File: src/rtl/vec_operand_loader.sv
// vec_operand_loader: fetches two 16-lane half-precision vectors (A then B)
// one lane per cycle from a 16-bit synchronous memory, packs them into two
// 256-bit operand registers, then hands them to the vector adder.
// Optional build macro: VLOADER_SPECIAL_SCREEN_EN enables the per-lane
// exponent-all-ones screen on special_mask; otherwise special_mask is 0.
module vec_operand_loader #(
    parameter int ADDR_W = 16,
    parameter int LANES  = 16
) (
    input  logic                  clk,
    input  logic                  rst_n,
    input  logic                  req,
    input  logic [ADDR_W-1:0]     base_a,
    input  logic [ADDR_W-1:0]     base_b,
    output logic                  busy,
    output logic                  mem_rd_en,
    output logic [ADDR_W-1:0]     mem_addr,
    input  logic [15:0]           mem_rdata,
    output logic [16*LANES-1:0]   inval1,
    output logic [16*LANES-1:0]   inval2,
    output logic                  add_start,
    input  logic                  add_done,
    output logic                  complete,
    output logic [15:0]           special_mask
);

    typedef enum logic [1:0] {IDLE, FETCH, DRAIN, ISSUE} state_t;

    state_t            state, state_next;
    logic [ADDR_W-1:0] base_a_q, base_b_q;
    logic [4:0]        issue_cnt;
    logic              cap_vld_p1;
    logic [4:0]        cap_idx_p1;
    logic              accept;

    assign accept = (state == IDLE) && req;

    // State register
    always_ff @(posedge clk or negedge rst_n) begin
        if (!rst_n) state <= IDLE;
        else        state <= state_next;
    end

    // Next-state and control outputs; all outputs decode from state so an
    // asynchronous reset forces them back to idle values immediately.
    always_comb begin
        state_next = state;
        busy       = 1'b0;
        mem_rd_en  = 1'b0;
        mem_addr   = '0;
        add_start  = 1'b0;
        complete   = 1'b0;
        case (state)
            IDLE: begin
                if (req) state_next = FETCH;
            end
            FETCH: begin
                busy      = 1'b1;
                mem_rd_en = 1'b1;
                mem_addr  = issue_cnt[4] ? base_b_q + ADDR_W'(issue_cnt[3:0])
                                         : base_a_q + ADDR_W'(issue_cnt[3:0]);
                if (issue_cnt == 5'd31) state_next = DRAIN;
            end
            DRAIN: begin
                busy       = 1'b1;
                state_next = ISSUE;
            end
            ISSUE: begin
                busy      = 1'b1;
                add_start = 1'b1;
                if (add_done) begin
                    complete   = 1'b1;
                    state_next = IDLE;
                end
            end
            default: state_next = IDLE;
        endcase
    end

    // Latch vector bases on acceptance and step the issue counter while fetching
    always_ff @(posedge clk or negedge rst_n) begin
        if (!rst_n) begin
            base_a_q  <= '0;
            base_b_q  <= '0;
            issue_cnt <= '0;
        end else if (accept) begin
            base_a_q  <= base_a;
            base_b_q  <= base_b;
            issue_cnt <= '0;
        end else if (state == FETCH) begin
            issue_cnt <= issue_cnt + 5'd1;
        end
    end

    // ---- stage boundary: read issue -> data return (one-cycle memory latency)
    // Capture tag trails the issue counter by one cycle; cleared on reset so
    // any data still in flight is dropped.
    always_ff @(posedge clk or negedge rst_n) begin
        if (!rst_n) begin
            cap_vld_p1 <= 1'b0;
            cap_idx_p1 <= '0;
        end else begin
            cap_vld_p1 <= mem_rd_en;
            cap_idx_p1 <= issue_cnt;
        end
    end

    // Write the returned word into its lane; other lanes hold their value
    always_ff @(posedge clk or negedge rst_n) begin
        if (!rst_n) begin
            inval1 <= '0;
            inval2 <= '0;
        end else if (cap_vld_p1) begin
            if (cap_idx_p1[4]) inval2[{cap_idx_p1[3:0], 4'b0000} +: 16] <= mem_rdata;
            else               inval1[{cap_idx_p1[3:0], 4'b0000} +: 16] <= mem_rdata;
        end
    end

`ifdef VLOADER_SPECIAL_SCREEN_EN
    // Half-precision Inf/NaN: exponent field all ones
    function automatic logic is_special(input logic [15:0] word);
        return word[14:10] == 5'h1F;
    endfunction

    // Sticky per-lane flag shared by the A and B lane with the same index
    always_ff @(posedge clk or negedge rst_n) begin
        if (!rst_n) begin
            special_mask <= '0;
        end else if (accept) begin
            special_mask <= '0;
        end else if (cap_vld_p1 && is_special(mem_rdata)) begin
            special_mask[cap_idx_p1[3:0]] <= 1'b1;
        end
    end
`else
    assign special_mask = '0;
`endif

endmodule
File: config.mk
export PLATFORM = asap7
export DESIGN_NAME = vec_operand_loader
export DESIGN_NICKNAME = d
export VERILOG_FILES = /design/src/rtl/vec_operand_loader.sv
export SDC_FILE = /design/constraint.sdc
export NUM_CORES = 1
export LEC_CHECK = 0
export ABC_AREA = 1
export BUFFER_PORTS_ARGS = -buffer_cell BUFx4_ASAP7_75t_R
export CAP_MARGIN = 20
export CORE_UTILIZATION = 55
export CORNER = TC
export DETAILED_ROUTE_END_ITERATION = 8
export PLACE_DENSITY = 0.79
export SYNTH_ARGS = -nofsm -noshare
export SYNTH_HDL_FRONTEND = slang
export SYNTH_SLANG_ARGS = --single-unit
File: constraint.sdc
# times in ps, capacitances in fF
create_clock -name clk -period 420 [get_ports clk]
set_input_delay 42 -clock clk [delete_from_list [all_inputs] [get_ports clk]]
set_output_delay 42 -clock clk [all_outputs]
set_load 2 [all_outputs]
# Word-level counts from Yosys, hierarchy flattened
# Cells that the tools add are included.
word_totals:
  word_cells: 44
  in_bits: 52
  register_bits: 557
  out_inout_bits: 548
op_classes:
  n_bitwise: 1
  n_shift: 2
  n_mux: 15
  n_addsub: 4
  eq_ne: 7
  n_reduce_logical: 7
ops:
  columns: ["cell", "count"]
  rows:
  - ["bitwise mux 256 bit", 2]
  - ["variable shift 16 x 10 -> 256 bit (first input constant)", 1]
  - ["variable part select 16 x 10 -> 256 bit", 1]
  - ["adder 16 x 4 -> 16 bit", 2]
  - ["two-way mux 16 bit", 2]
  - ["two-way mux 5 bit", 2]
  - ["negation 8 -> 10 bit", 1]
  - ["case mux 2 bit (4 select lines)", 1]
  - ["two-way mux 2 bit", 3]
  - ["!= test 2 bit (second input constant)", 3]
  - ["adder 5 x 1 -> 5 bit (second input constant)", 1]
  - ["equality test 5 bit (second input constant)", 1]
  - ["two-way mux 1 bit", 5]
  - ["equality test 2 bit (second input constant)", 2]
  - ["AND reduction 2 bit", 2]
  - ["AND reduction 3 bit", 1]
  - ["OR reduction 3 bit", 1]
  - ["equality test 2 x 1 -> 1 bit (second input constant)", 1]
  - ["zero test 2 bit", 1]
  - ["nonzero test 2 bit", 1]
  - ["logical AND 1 bit", 1]
  - ["inverter 1 bit", 1]

# Depth between registers and ports, before layout
# Gate-level depths: netlist of run 1.
depth:
  depth_word: 3
  ltp_mapped: 12

# Least setup slack after synthesis of run 1
# No wires, ideal clock.
synth_path:
  path_kind: "reg-to-output"
  start: "register issue_cnt[4]"
  end: "output port mem_addr[13]"
  arrival_time_ps: 349.8
  n_path_buf: 2
  stages_incl_launch_ff: 13
  setup_slack_ps: 28.2
  path_cell_list: "DFFASRHQNx1 BUFx12f BUFx6f AOI21x1 NOR2x1 FAx1 NOR3x1 OAI21x1 NOR2x2 INVx3 NOR2x2 NOR2x1 AND2x4"
synth_via:
  elab_chain_cells: 2
synth_rtl:
  columns: ["item", "line", "text"]
  rows:
  - ["start: declaration", "31", "logic [4:0] issue_cnt;"]
  - ["start signal: assignment", "91", "issue_cnt <= issue_cnt + 5'd1;"]
  - ["two-way mux 16 bit", "60", "mem_addr = issue_cnt[4] ? base_b_q + ADDR_W'(issue_cnt[3:0])"]
  - ["two-way mux 16 bit", "53", "case (state)"]
  - ["end: declaration", "17", "output logic [ADDR_W-1:0] mem_addr,"]
# No other way between the ends.

# Worst setup path in the final report of run 1
layout_path:
  start: "register issue_cnt[4]"
  end: "output port mem_addr[5]"
# The elaborated chain is that of the path after synthesis.

==> flow_summary.yaml, run 1 <==
run_status:
  status: "finished, violations left"
  violations: "negative setup slack"
sta:
  timing.final.crit_share: 1.22
  max_slew_margin: 0.329
  fin_tns_setup_ps: -935
  max_clock_freq_ghz: 1.96
  slew_viol_final: 0
  rsz0062_at_grt: "yes"
  min_period_ps: 511
  setup_ws_ps: -91.1
  skew_ps: 11.5
  worst_pin_slew_ps: 215
  finalHoldViolCount: 0
  finalSetupViolCount: 14
setup_path:
  reg2reg_from: "cap_idx_p1[2]$_DFF_PN0_"
  ff2ff_path_depth: 6
  r2r_end: "inval1[124]$_DFFE_PN0P_"
  setup.worst_path.end: "mem_addr[5]"
  cp_data_arrival_time_ps: 469
  slowest_delay_ps: 62
  crit_fanout: 4
  end_kind: "primary output"
  crit_chain: "BUFx3 -> NOR2x2 -> AOI21x1 -> NOR2x1 -> FAx1 -> NOR3x1 -> OAI21x1 -> NOR2x2 -> INVx3 -> BUFx3 -> AND3x1 -> BUFx4f"
  cpMaxStageDelayCell: "DFFASRHQNx1"
  critPathLaunch: "issue_cnt[4]$_DFFE_PN0P_"
  worst-setup-path-type: "reg -> out"
  critPathRequiredTime_ps: 378
  r2r_setup_slack_ps: 49
  setup.worst_path.start_class: "register"
routing:
  antenna_left: 0
  vias_per_cell: 6.78
  via_count: 27400
  drtIter0Drc: 736
  wl_mm: 10.1
  wl_per_cell_um: 2.50
  post-route-drc-count: 0
  dr.pass1.iters: 4
placement:
  placed_cell_area_sq_um: 448
  place_congestion: 0.596
  io_buffers: 583
  hpwl_mm: 7.05
cts:
  clk_pin_slew_worst_paths_ps: 20
  cts_made_buffers: 29
  h-tree-depth: 1
  clockRootBuffer: "BUFx8"
  clk_latency_ps: 103
  cts_max_path_buffers: 3
  cts_sinks: 557
  cts_tree: "done"
floorplanning:
  core_sq_um: 661
  std_cell_rows: 95
  die_w_um: 27.8
  pin_count: 600
  chipHeight_um: 27.8
  initial_core_util: 0.554
  die_area_sq_um: 772
pwr:
  ir_drop_uv: 4080
  total_leakage_power_nw: 384
  p_per_area_nw_per_um2: 10100
grt:
  grt_pass1_wl_mm: 14.8
  overflow: 0
  grt_pass1_vias: 24900
  grt_max_degree: 114
  grt_use_total: 0.154
final_layout:
  fin_area_sq_um: 471
  area_growth_pct: 28.6
  n_fill_cell: 3325
  post-route-util: 0.712
  final_nets: 3833
  drive_above_1_share: 0.234
  num_antenna_cells: 0
logic_synthesis:
  yosysWarnings: 1
  ys.flop_type: "DFFASRHQNx1"
  synthCells: 2605
  syn_avg_cell_area_sq_um: 0.140
  ys_types: 33
  synthesis.area_sq_um: 366
  ys_seq_area_frac: 0.577
  synth.ff_latch_count: 557
  async_reset_ff_frac: 1.00
min_path:
  hp-class: "in -> async"
flow_run:
  maxCapViolations: 0
sequential cells by signal, summed over array words and instances, names as in the netlist:
name and cells:
cap_vld_p1 1, base_b_q 16, state 2, issue_cnt 5, inval2 256, base_a_q 16
cap_idx_p1 5, inval1 256
stage by stage:
stage	setup slack, ps	total power [mW]	cells	hold slack (ps)
after CTS	-81.8	4.74	4035	0.125
after global placement	12.3	3.54	3863	56.9
after floorplan	28.2	2.89	3176	20.8
after detailed placement	6.11	3.56	3863	58.1
after global routing	-107	4.90	4038	0.0530
final	-91.1	4.76	4038	0.398
cells in the final DEF (no fill, tap or decap), drive strengths merged:
cell and instances:
BUF 787, INV 591, DFFASRHQN 557, TIEHI 557
AO21 549, NOR2 510, AND3 84, NAND2 33
AND2 31, OA21 22, AOI21 20, TIELO 16
OR3 13, OAI21 10, OR2 6, NAND3 3
AO32 3, NOR3 2, OR5 2, AND4 1
OA22 1, OA211 1, FA 1
where the power goes:
part / total (mW) / internal, mW / switching [mW]
Sequential: 1.75 / 1.54 / 0.210
Clock: 1.11 / 0.563 / 0.545
Combinational: 1.91 / 0.934 / 0.974
worst max-delay path: cells and delay by family (launching register included):
kind / cells / cell delay [ps]
AND/OR/NAND/NOR: 5 / 119
AO/OA/AOI/OAI: 2 / 58
adder cells (fa/ha/maj): 1 / 42
flip-flops: 1 / 62
buffers and inverters: 4 / 81
cells in the mapped netlist (all sizes together), types with 2 or more instances:
| library cell | instances | area [sq um] |
|---|---|---|
| AO21 | 549 | 48.0 |
| INV | 583 | 25.7 |
| BUF | 171 | 13.0 |
| AND3 | 84 | 7.35 |
| DFFASRHQN | 557 | 211 |
| OR2 | 6 | 0.612 |
| OAI21 | 10 | 1.17 |
| OA21 | 22 | 2.25 |
| NAND2 | 33 | 3.24 |
| AO32 | 3 | 0.350 |
| NOR2 | 510 | 45.0 |
| OR3 | 13 | 1.14 |
| AND2 | 31 | 2.77 |
| NOR3 | 2 | 0.321 |
| NAND3 | 3 | 0.481 |
| AOI21 | 20 | 2.33 |
| OR5 | 2 | 0.233 |
cells by family after synthesis:
family,after synthesis,synth area share
AO/OA/AOI/OAI,606,0.149
adder cells (fa/ha/maj),1,0.000558
buffers and inverters,754,0.106
flip-flops,557,0.577
other,2,0.000239
AND/OR/NAND/NOR,685,0.167
cell type report:
type | count | area (sq um) | area share
flip-flops and latches | 557 | 211 | 0.449
multi-input cells | 1292 | 116 | 0.247
repair buffers | 744 | 73.6 | 0.156
inverters | 583 | 25.8 | 0.0548
tie cells | 573 | 25.1 | 0.0533
clock buffers | 43 | 11.1 | 0.0236
well taps | 238 | 6.94 | 0.0147
clock inverters | 8 | 0.802 | 0.00170
per-layer routing:
metal | global-route usage | vias to the layer above | routed length [um]
M1 | - | 9576 | -
M7 | 0 | - | 0
M4 | 0.0634 | 384 | 1780
M6 | 0 | 0 | 7
M2 | 0.345 | 14800 | 2970
M5 | 0.0300 | 6 | 387
M3 | 0.319 | 2620 | 4970
worst min-delay path by stage:
stage | endpoint | cells past startpoint | from
2_1_floorplan | base_a_q[0]$_DFFE_PN0P_ | 0 | rst_n
3_5_place_dp | inval1[238]$_DFFE_PN0P_ | 1 | inval1[238]$_DFFE_PN0P_
6_report | inval1[42]$_DFFE_PN0P_ | 4 | rst_n
3_3_place_gp | inval1[238]$_DFFE_PN0P_ | 1 | inval1[238]$_DFFE_PN0P_
5_1_grt | inval1[42]$_DFFE_PN0P_ | 4 | rst_n
4_1_cts | inval1[145]$_DFFE_PN0P_ | 2 | mem_rdata[1]
timing repair:
item / in CTS / in global routing
pin swaps: 16 / 14
hold buffers: 111 / 0
setup buffers: 10 / 5
endpoints found under the setup margin: 14 / 14
hold endpoints to repair: 168 / 0
Power figures use the tool's default switching activity.
==> run 2, diff against run 1 <==
--- a/config.mk
+++ b/config.mk
@@ -8,10 +8,11 @@
 export ABC_AREA = 1
 export BUFFER_PORTS_ARGS = -buffer_cell BUFx4_ASAP7_75t_R
 export CAP_MARGIN = 20
+export CORE_MARGIN = 0.5
 export CORE_UTILIZATION = 55
 export CORNER = TC
 export DETAILED_ROUTE_END_ITERATION = 8
-export PLACE_DENSITY = 0.79
+export PLACE_DENSITY = 0.81
 export SYNTH_ARGS = -nofsm -noshare
 export SYNTH_HDL_FRONTEND = slang
 export SYNTH_SLANG_ARGS = --single-unit
==> constraint.sdc (replaced) <==
# times in ps, capacitances in fF
create_clock -name clk -period 420 [get_ports clk]
set_input_delay 126 -clock clk [delete_from_list [all_inputs] [get_ports clk]]
set_output_delay 126 -clock clk [all_outputs]
set_load 2 [all_outputs]
==> flow_summary.yaml, run 2 (synthesis results as in run 1) <==
routing:
  wl_per_cell_um: 2.40
  dr.pass1.iters: 4
  vias_per_cell: 6.75
  antenna_left: 0
  wl_mm: 9.51
  post-route-drc-count: 0
  via_count: 26800
  drtIter0Drc: 784
final_layout:
  final_nets: 3763
  drive_above_1_share: 0.221
  area_growth_pct: 27.6
  final_common_cell: "BUFx4"
  num_antenna_cells: 0
  mostFrequentLayoutCells: "BUFx4 (569), INVx1 (565), DFFASRHQNx1 (557), TIEHIx1 (557), AO21x1 (549)"
  fin_cells: 3970
  post-route-util: 0.708
  reg.largest.list: "inval1: 256 flops, inval2: 256 flops"
  fin_area_sq_um: 467
  n_fill_cell: 3323
  multi_input_area_sq_um: 116
  seqCellArea_sq_um: 211
sta:
  finalHoldViolCount: 0
  hold_ws_ps: 22.4
  rsz0062_at_grt: "yes"
  fin_tns_setup_ps: -1882
  worst_pin_slew_ps: 189
  min_period_ps: 560
  max_slew_margin: 0.409
  timing.final.crit_share: 1.33
  slew_viol_final: 0
  finalSetupViolCount: 16
  skew_ps: 15.5
  setup_ws_ps: -140
  max_clock_freq_ghz: 1.78
placement:
  place_congestion: 0.590
  io_buffers: 583
  placed_cell_area_sq_um: 452
  post-place-cells: 3903
  hpwl_mm: 6.69
grt:
  grt_pass1_vias: 23300
  grt_max_degree: 87
  grt_pass1_wl_mm: 13.8
  grt_use_total: 0.156
  overflow: 0
pwr:
  total_leakage_power_nw: 382
  p_per_area_nw_per_um2: 10200
  ir_drop_uv: 5200
cts:
  clk_latency_ps: 107
  cts_made_buffers: 30
  cts_hold_buf: 0
  cts_tree: "done"
  cts_sinks: 557
  cts_max_path_buffers: 3
  clk_pin_slew_worst_paths_ps: 18
  h-tree-depth: 1
  clockRootBuffer: "BUFx8"
setup_path:
  crit_fanout: 5
  worst-path-buf-inv: 4
  ff2ff_path_depth: 6
  crit_chain: "BUFx6f -> NOR2x2 -> AOI21x1 -> NOR2x1 -> FAx1 -> NOR3x1 -> OAI21x1 -> BUFx6f -> NOR2x2 -> INVx3 -> NOR2x2 -> NOR2x1 -> AND2x4 -> BUFx6f"
  critical_path.top_delay_family: "simple AND/OR/NAND/NOR gates"
  end_kind: "primary output"
  critPathRequiredTime_ps: 294
  cp_data_arrival_time_ps: 434
  critPathLaunch: "issue_cnt[4]$_DFFE_PN0P_"
  reg2reg_from: "cap_idx_p1[2]$_DFF_PN0_"
  setup.worst_path.start_class: "register"
  cp.depth: 14
  slowest_delay_ps: 60
  worst-setup-path-type: "reg -> out"
  cpMaxStageDelayCell: "DFFASRHQNx1"
floorplanning:
  chipHeight_um: 26.8
  die_w_um: 26.8
  std_cell_rows: 95
  pin_count: 600
  die_area_sq_um: 718
  initial_core_util: 0.555
  core_sq_um: 659
flow_run:
  maxCapViolations: 0
run_status:
  violations: "negative setup slack"
  status: "finished, violations left"
min_path:
  hp-class: "in -> async"
## run 2: changes by cell type in the layout (fill, tap and decap cells not counted), moves of 3 or more
| cell | change |
|---|---|
| BUFx4f | +3 |
| BUFx8 | -4 |
| BUFx10 | +3 |
| BUFx2 | -111 |
| BUFx3 | +38 |
## run 2: cell type report
cell class	instances	share of cell area
tie cells	573	0.0537
well taps	238	0.0149
inverters	583	0.0553
multi-input cells	1292	0.249
clock buffers	43	0.0248
clock inverters	11	0.00278
flip-flops and latches	557	0.452
repair buffers	673	0.147
## run 2: what timing repair did
action | in CTS | in global routing
gates resized for setup | 25 | 7
pin swaps | 17 | 12
setup buffers | 6 | 8
endpoints found under the setup margin | 16 | 17
## run 2: stage by stage
step                setup slack [ps]  total power [mW]
floorplan                      -53.7              2.89
finish                          -140              4.79
detailed placement             -43.7              3.60
CTS                             -148              4.76
global placement               -39.6              3.58
global route                    -162              4.91
## run 2: metal layers
layer / track usage / vias up / wire length, um
M6: 0 / 2 / 0
M1: - / 9438 / -
M7: 0 / - / 0
M5: 0.0336 / 8 / 382
M3: 0.310 / 2546 / 4540
M2: 0.375 / 14400 / 2850
M4: 0.0578 / 398 / 1740
## run 2: final timing paths
kind / end / slack, ps
max: mem_addr[13] / -140
min: inval2[69]$_DFFE_PN0P_ / 22
max reg2reg: inval2[124]$_DFFE_PN0P_ / 41
min reg2reg: cap_idx_p1[3]$_DFF_PN0_ / 56
max in group asynchronous: inval1[214]$_DFFE_PN0P_ / 216
min in group clk: base_a_q[14]$_DFFE_PN0P_ / 48
## run 2: power by group
| group | internal, mW | switching [mW] |
|---|---|---|
| registers | 1.54 | 0.203 |
| logic | 0.933 | 0.961 |
| clock network | 0.593 | 0.558 |
| total | 3.06 | 1.72 |
==> run 3, diff against run 2 <==
--- a/config.mk
+++ b/config.mk
@@ -9,10 +9,10 @@
 export BUFFER_PORTS_ARGS = -buffer_cell BUFx4_ASAP7_75t_R
 export CAP_MARGIN = 20
 export CORE_MARGIN = 0.5
-export CORE_UTILIZATION = 55
+export CORE_UTILIZATION = 50
 export CORNER = TC
 export DETAILED_ROUTE_END_ITERATION = 8
-export PLACE_DENSITY = 0.81
+export PLACE_DENSITY = 0.78
 export SYNTH_ARGS = -nofsm -noshare
 export SYNTH_HDL_FRONTEND = slang
 export SYNTH_SLANG_ARGS = --single-unit
==> constraint.sdc (replaced) <==
# times in ps, capacitances in fF
create_clock -name clk -period 450 [get_ports clk]
set_input_delay 135 -clock clk [delete_from_list [all_inputs] [get_ports clk]]
set_output_delay 135 -clock clk [all_outputs]
set_load 2 [all_outputs]
==> flow_summary.yaml, run 3 (synthesis results as in run 1) <==
setup_path:
  r2r_setup_slack_ps: 74
  reg2reg_from: "cap_idx_p1[2]$_DFF_PN0_"
  ff2ff_path_depth: 6
  r2r_end: "inval1[124]$_DFFE_PN0P_"
  critPathRequiredTime_ps: 315
  worst-setup-path-type: "reg -> out"
  crit_fanout: 5
  setup.worst_path.start_class: "register"
  cp_data_arrival_time_ps: 450
  end_kind: "primary output"
final_layout:
  num_antenna_cells: 0
  drive_above_1_share: 0.218
  mostFrequentLayoutCells: "BUFx4 (572), INVx1 (566), DFFASRHQNx1 (557), TIEHIx1 (557), AO21x1 (549)"
  final_common_cell: "BUFx4"
  reg.largest.list: "inval1: 256 flops, inval2: 256 flops"
  final_nets: 3752
  area_growth_pct: 27.3
  fin_cells: 3974
floorplanning:
  die_w_um: 28.0
  core_sq_um: 729
  pin_count: 600
  chipHeight_um: 28.0
  initial_core_util: 0.502
  die_area_sq_um: 787
  std_cell_rows: 100
run_status:
  status: "finished, violations left"
  violations: "negative setup slack"
sta:
  max_clock_freq_ghz: 1.71
  finalHoldViolCount: 0
  setup_ws_ps: -135
  worst_pin_slew_ps: 198
  max_slew_margin: 0.381
  slew_viol_final: 0
  hold_ws_ps: 26.0
  finalSetupViolCount: 16
  skew_ps: 10.1
  rsz0062_at_grt: "yes"
  min_period_ps: 585
  timing.final.crit_share: 1.30
  fin_tns_setup_ps: -1720
min_path:
  hp-class: "in -> async"
routing:
  drtIter0Drc: 885
  wl_m3_mm: 4.64
  wl_mm: 9.58
  post-route-drc-count: 0
  via_count: 26800
  wl_per_cell_um: 2.41
  drt-m2-wl_mm: 3.09
  vias_per_cell: 6.73
  top_layer: "M6"
  dr.pass1.iters: 5
  m4_length_mm: 1.57
  antenna_left: 0
cts:
  clockRootBuffer: "BUFx8"
  cts_tree: "done"
  cts_hold_buf: 0
  cts_made_buffers: 30
  cts_max_path_buffers: 3
  clk_latency_ps: 103
  cts_sinks: 557
  h-tree-depth: 1
  clk_pin_slew_worst_paths_ps: 20
grt:
  grt_pass1_vias: 23700
  grt_use_total: 0.144
  overflow: 0
  grt_pass1_wl_mm: 14.2
  grt_max_degree: 88
pwr:
  p_per_area_nw_per_um2: 9500
  ir_drop_uv: 6710
  total_leakage_power_nw: 379
placement:
  place_congestion: 0.573
  post-place-cells: 3913
  hpwl_mm: 6.67
  io_buffers: 583
flow_run:
  maxCapViolations: 0
-- run 3: cell count changes in the layout (fill, tap and decap cells not counted), sizes merged --
cell / before / now
BUF: 716 / 706
INV: 593 / 594
-- run 3: where the power goes --
part,switching (mW),total (mW),internal [mW],leakage [nW]
Clock,0.522,1.07,0.551,19.2
Sequential,0.189,1.62,1.43,84.4
Combinational,0.880,1.72,0.844,276
-- run 3: area by class of cell --
type	count	area [sq um]
multi-input combinational	1292	116
fill	3789	263
timing repair buffer	662	67.5
tie	573	25.1
sequential	557	211
clock buffer	44	11.6
clock inverter	12	1.24
inverter	583	25.8
tap	251	7.32
-- run 3: metrics by stage --
step | power [mW] | setup WS (ps) | utilization | area (sq um)
detailed placement | 3.36 | -41.2 | 0.620 | 452
global placement | 3.34 | -38.1 | 0.620 | 452
floorplan | 2.70 | -33.0 | - | 391
global route | 4.56 | -153 | 0.639 | 466
CTS | 4.42 | -142 | 0.638 | 465
finish | 4.42 | -135 | 0.639 | 466
-- run 3: what timing repair did --
item                                    in CTS  in global routing
gates resized for setup                     20                  1
gates cloned                                 0                  0
setup buffers                                3                  2
endpoints found under the setup margin      16                 16
pin swaps                                   20                  8
-- run 3: how the worst max path moves through the flow --
| stage | start | endpoint | cells past startpoint |
|---|---|---|---|
| floorplan | issue_cnt[4]$_DFFE_PN0P_ | mem_addr[13] | 12 |
| global placement | issue_cnt[4]$_DFFE_PN0P_ | mem_addr[14] | 11 |
| detailed placement | issue_cnt[4]$_DFFE_PN0P_ | mem_addr[9] | 12 |
| CTS | issue_cnt[4]$_DFFE_PN0P_ | mem_addr[13] | 13 |
| global route | issue_cnt[4]$_DFFE_PN0P_ | mem_addr[13] | 13 |
| finish | issue_cnt[4]$_DFFE_PN0P_ | mem_addr[7] | 12 |
-- run 3: worst max-delay path, stage by stage, from the launching register on --
cell         delay (ps)
DFFASRHQNx1          69
BUFx6f               27
INVx3                 8
OR2x2                22
NAND2x2              11
FAx1                 35
NOR3x1               24
OAI21x1              39
NOR2x2               31
BUFx3                26
NOR2x1                9
OA21x2               24
BUFx6f               17
-- run 3: routing by layer --
layer	vias up	GRT usage
M1	9418	-
M2	14700	0.346
M3	2272	0.288
M4	378	0.0538
M5	4	0.0234
M6	0	0
M7	-	0
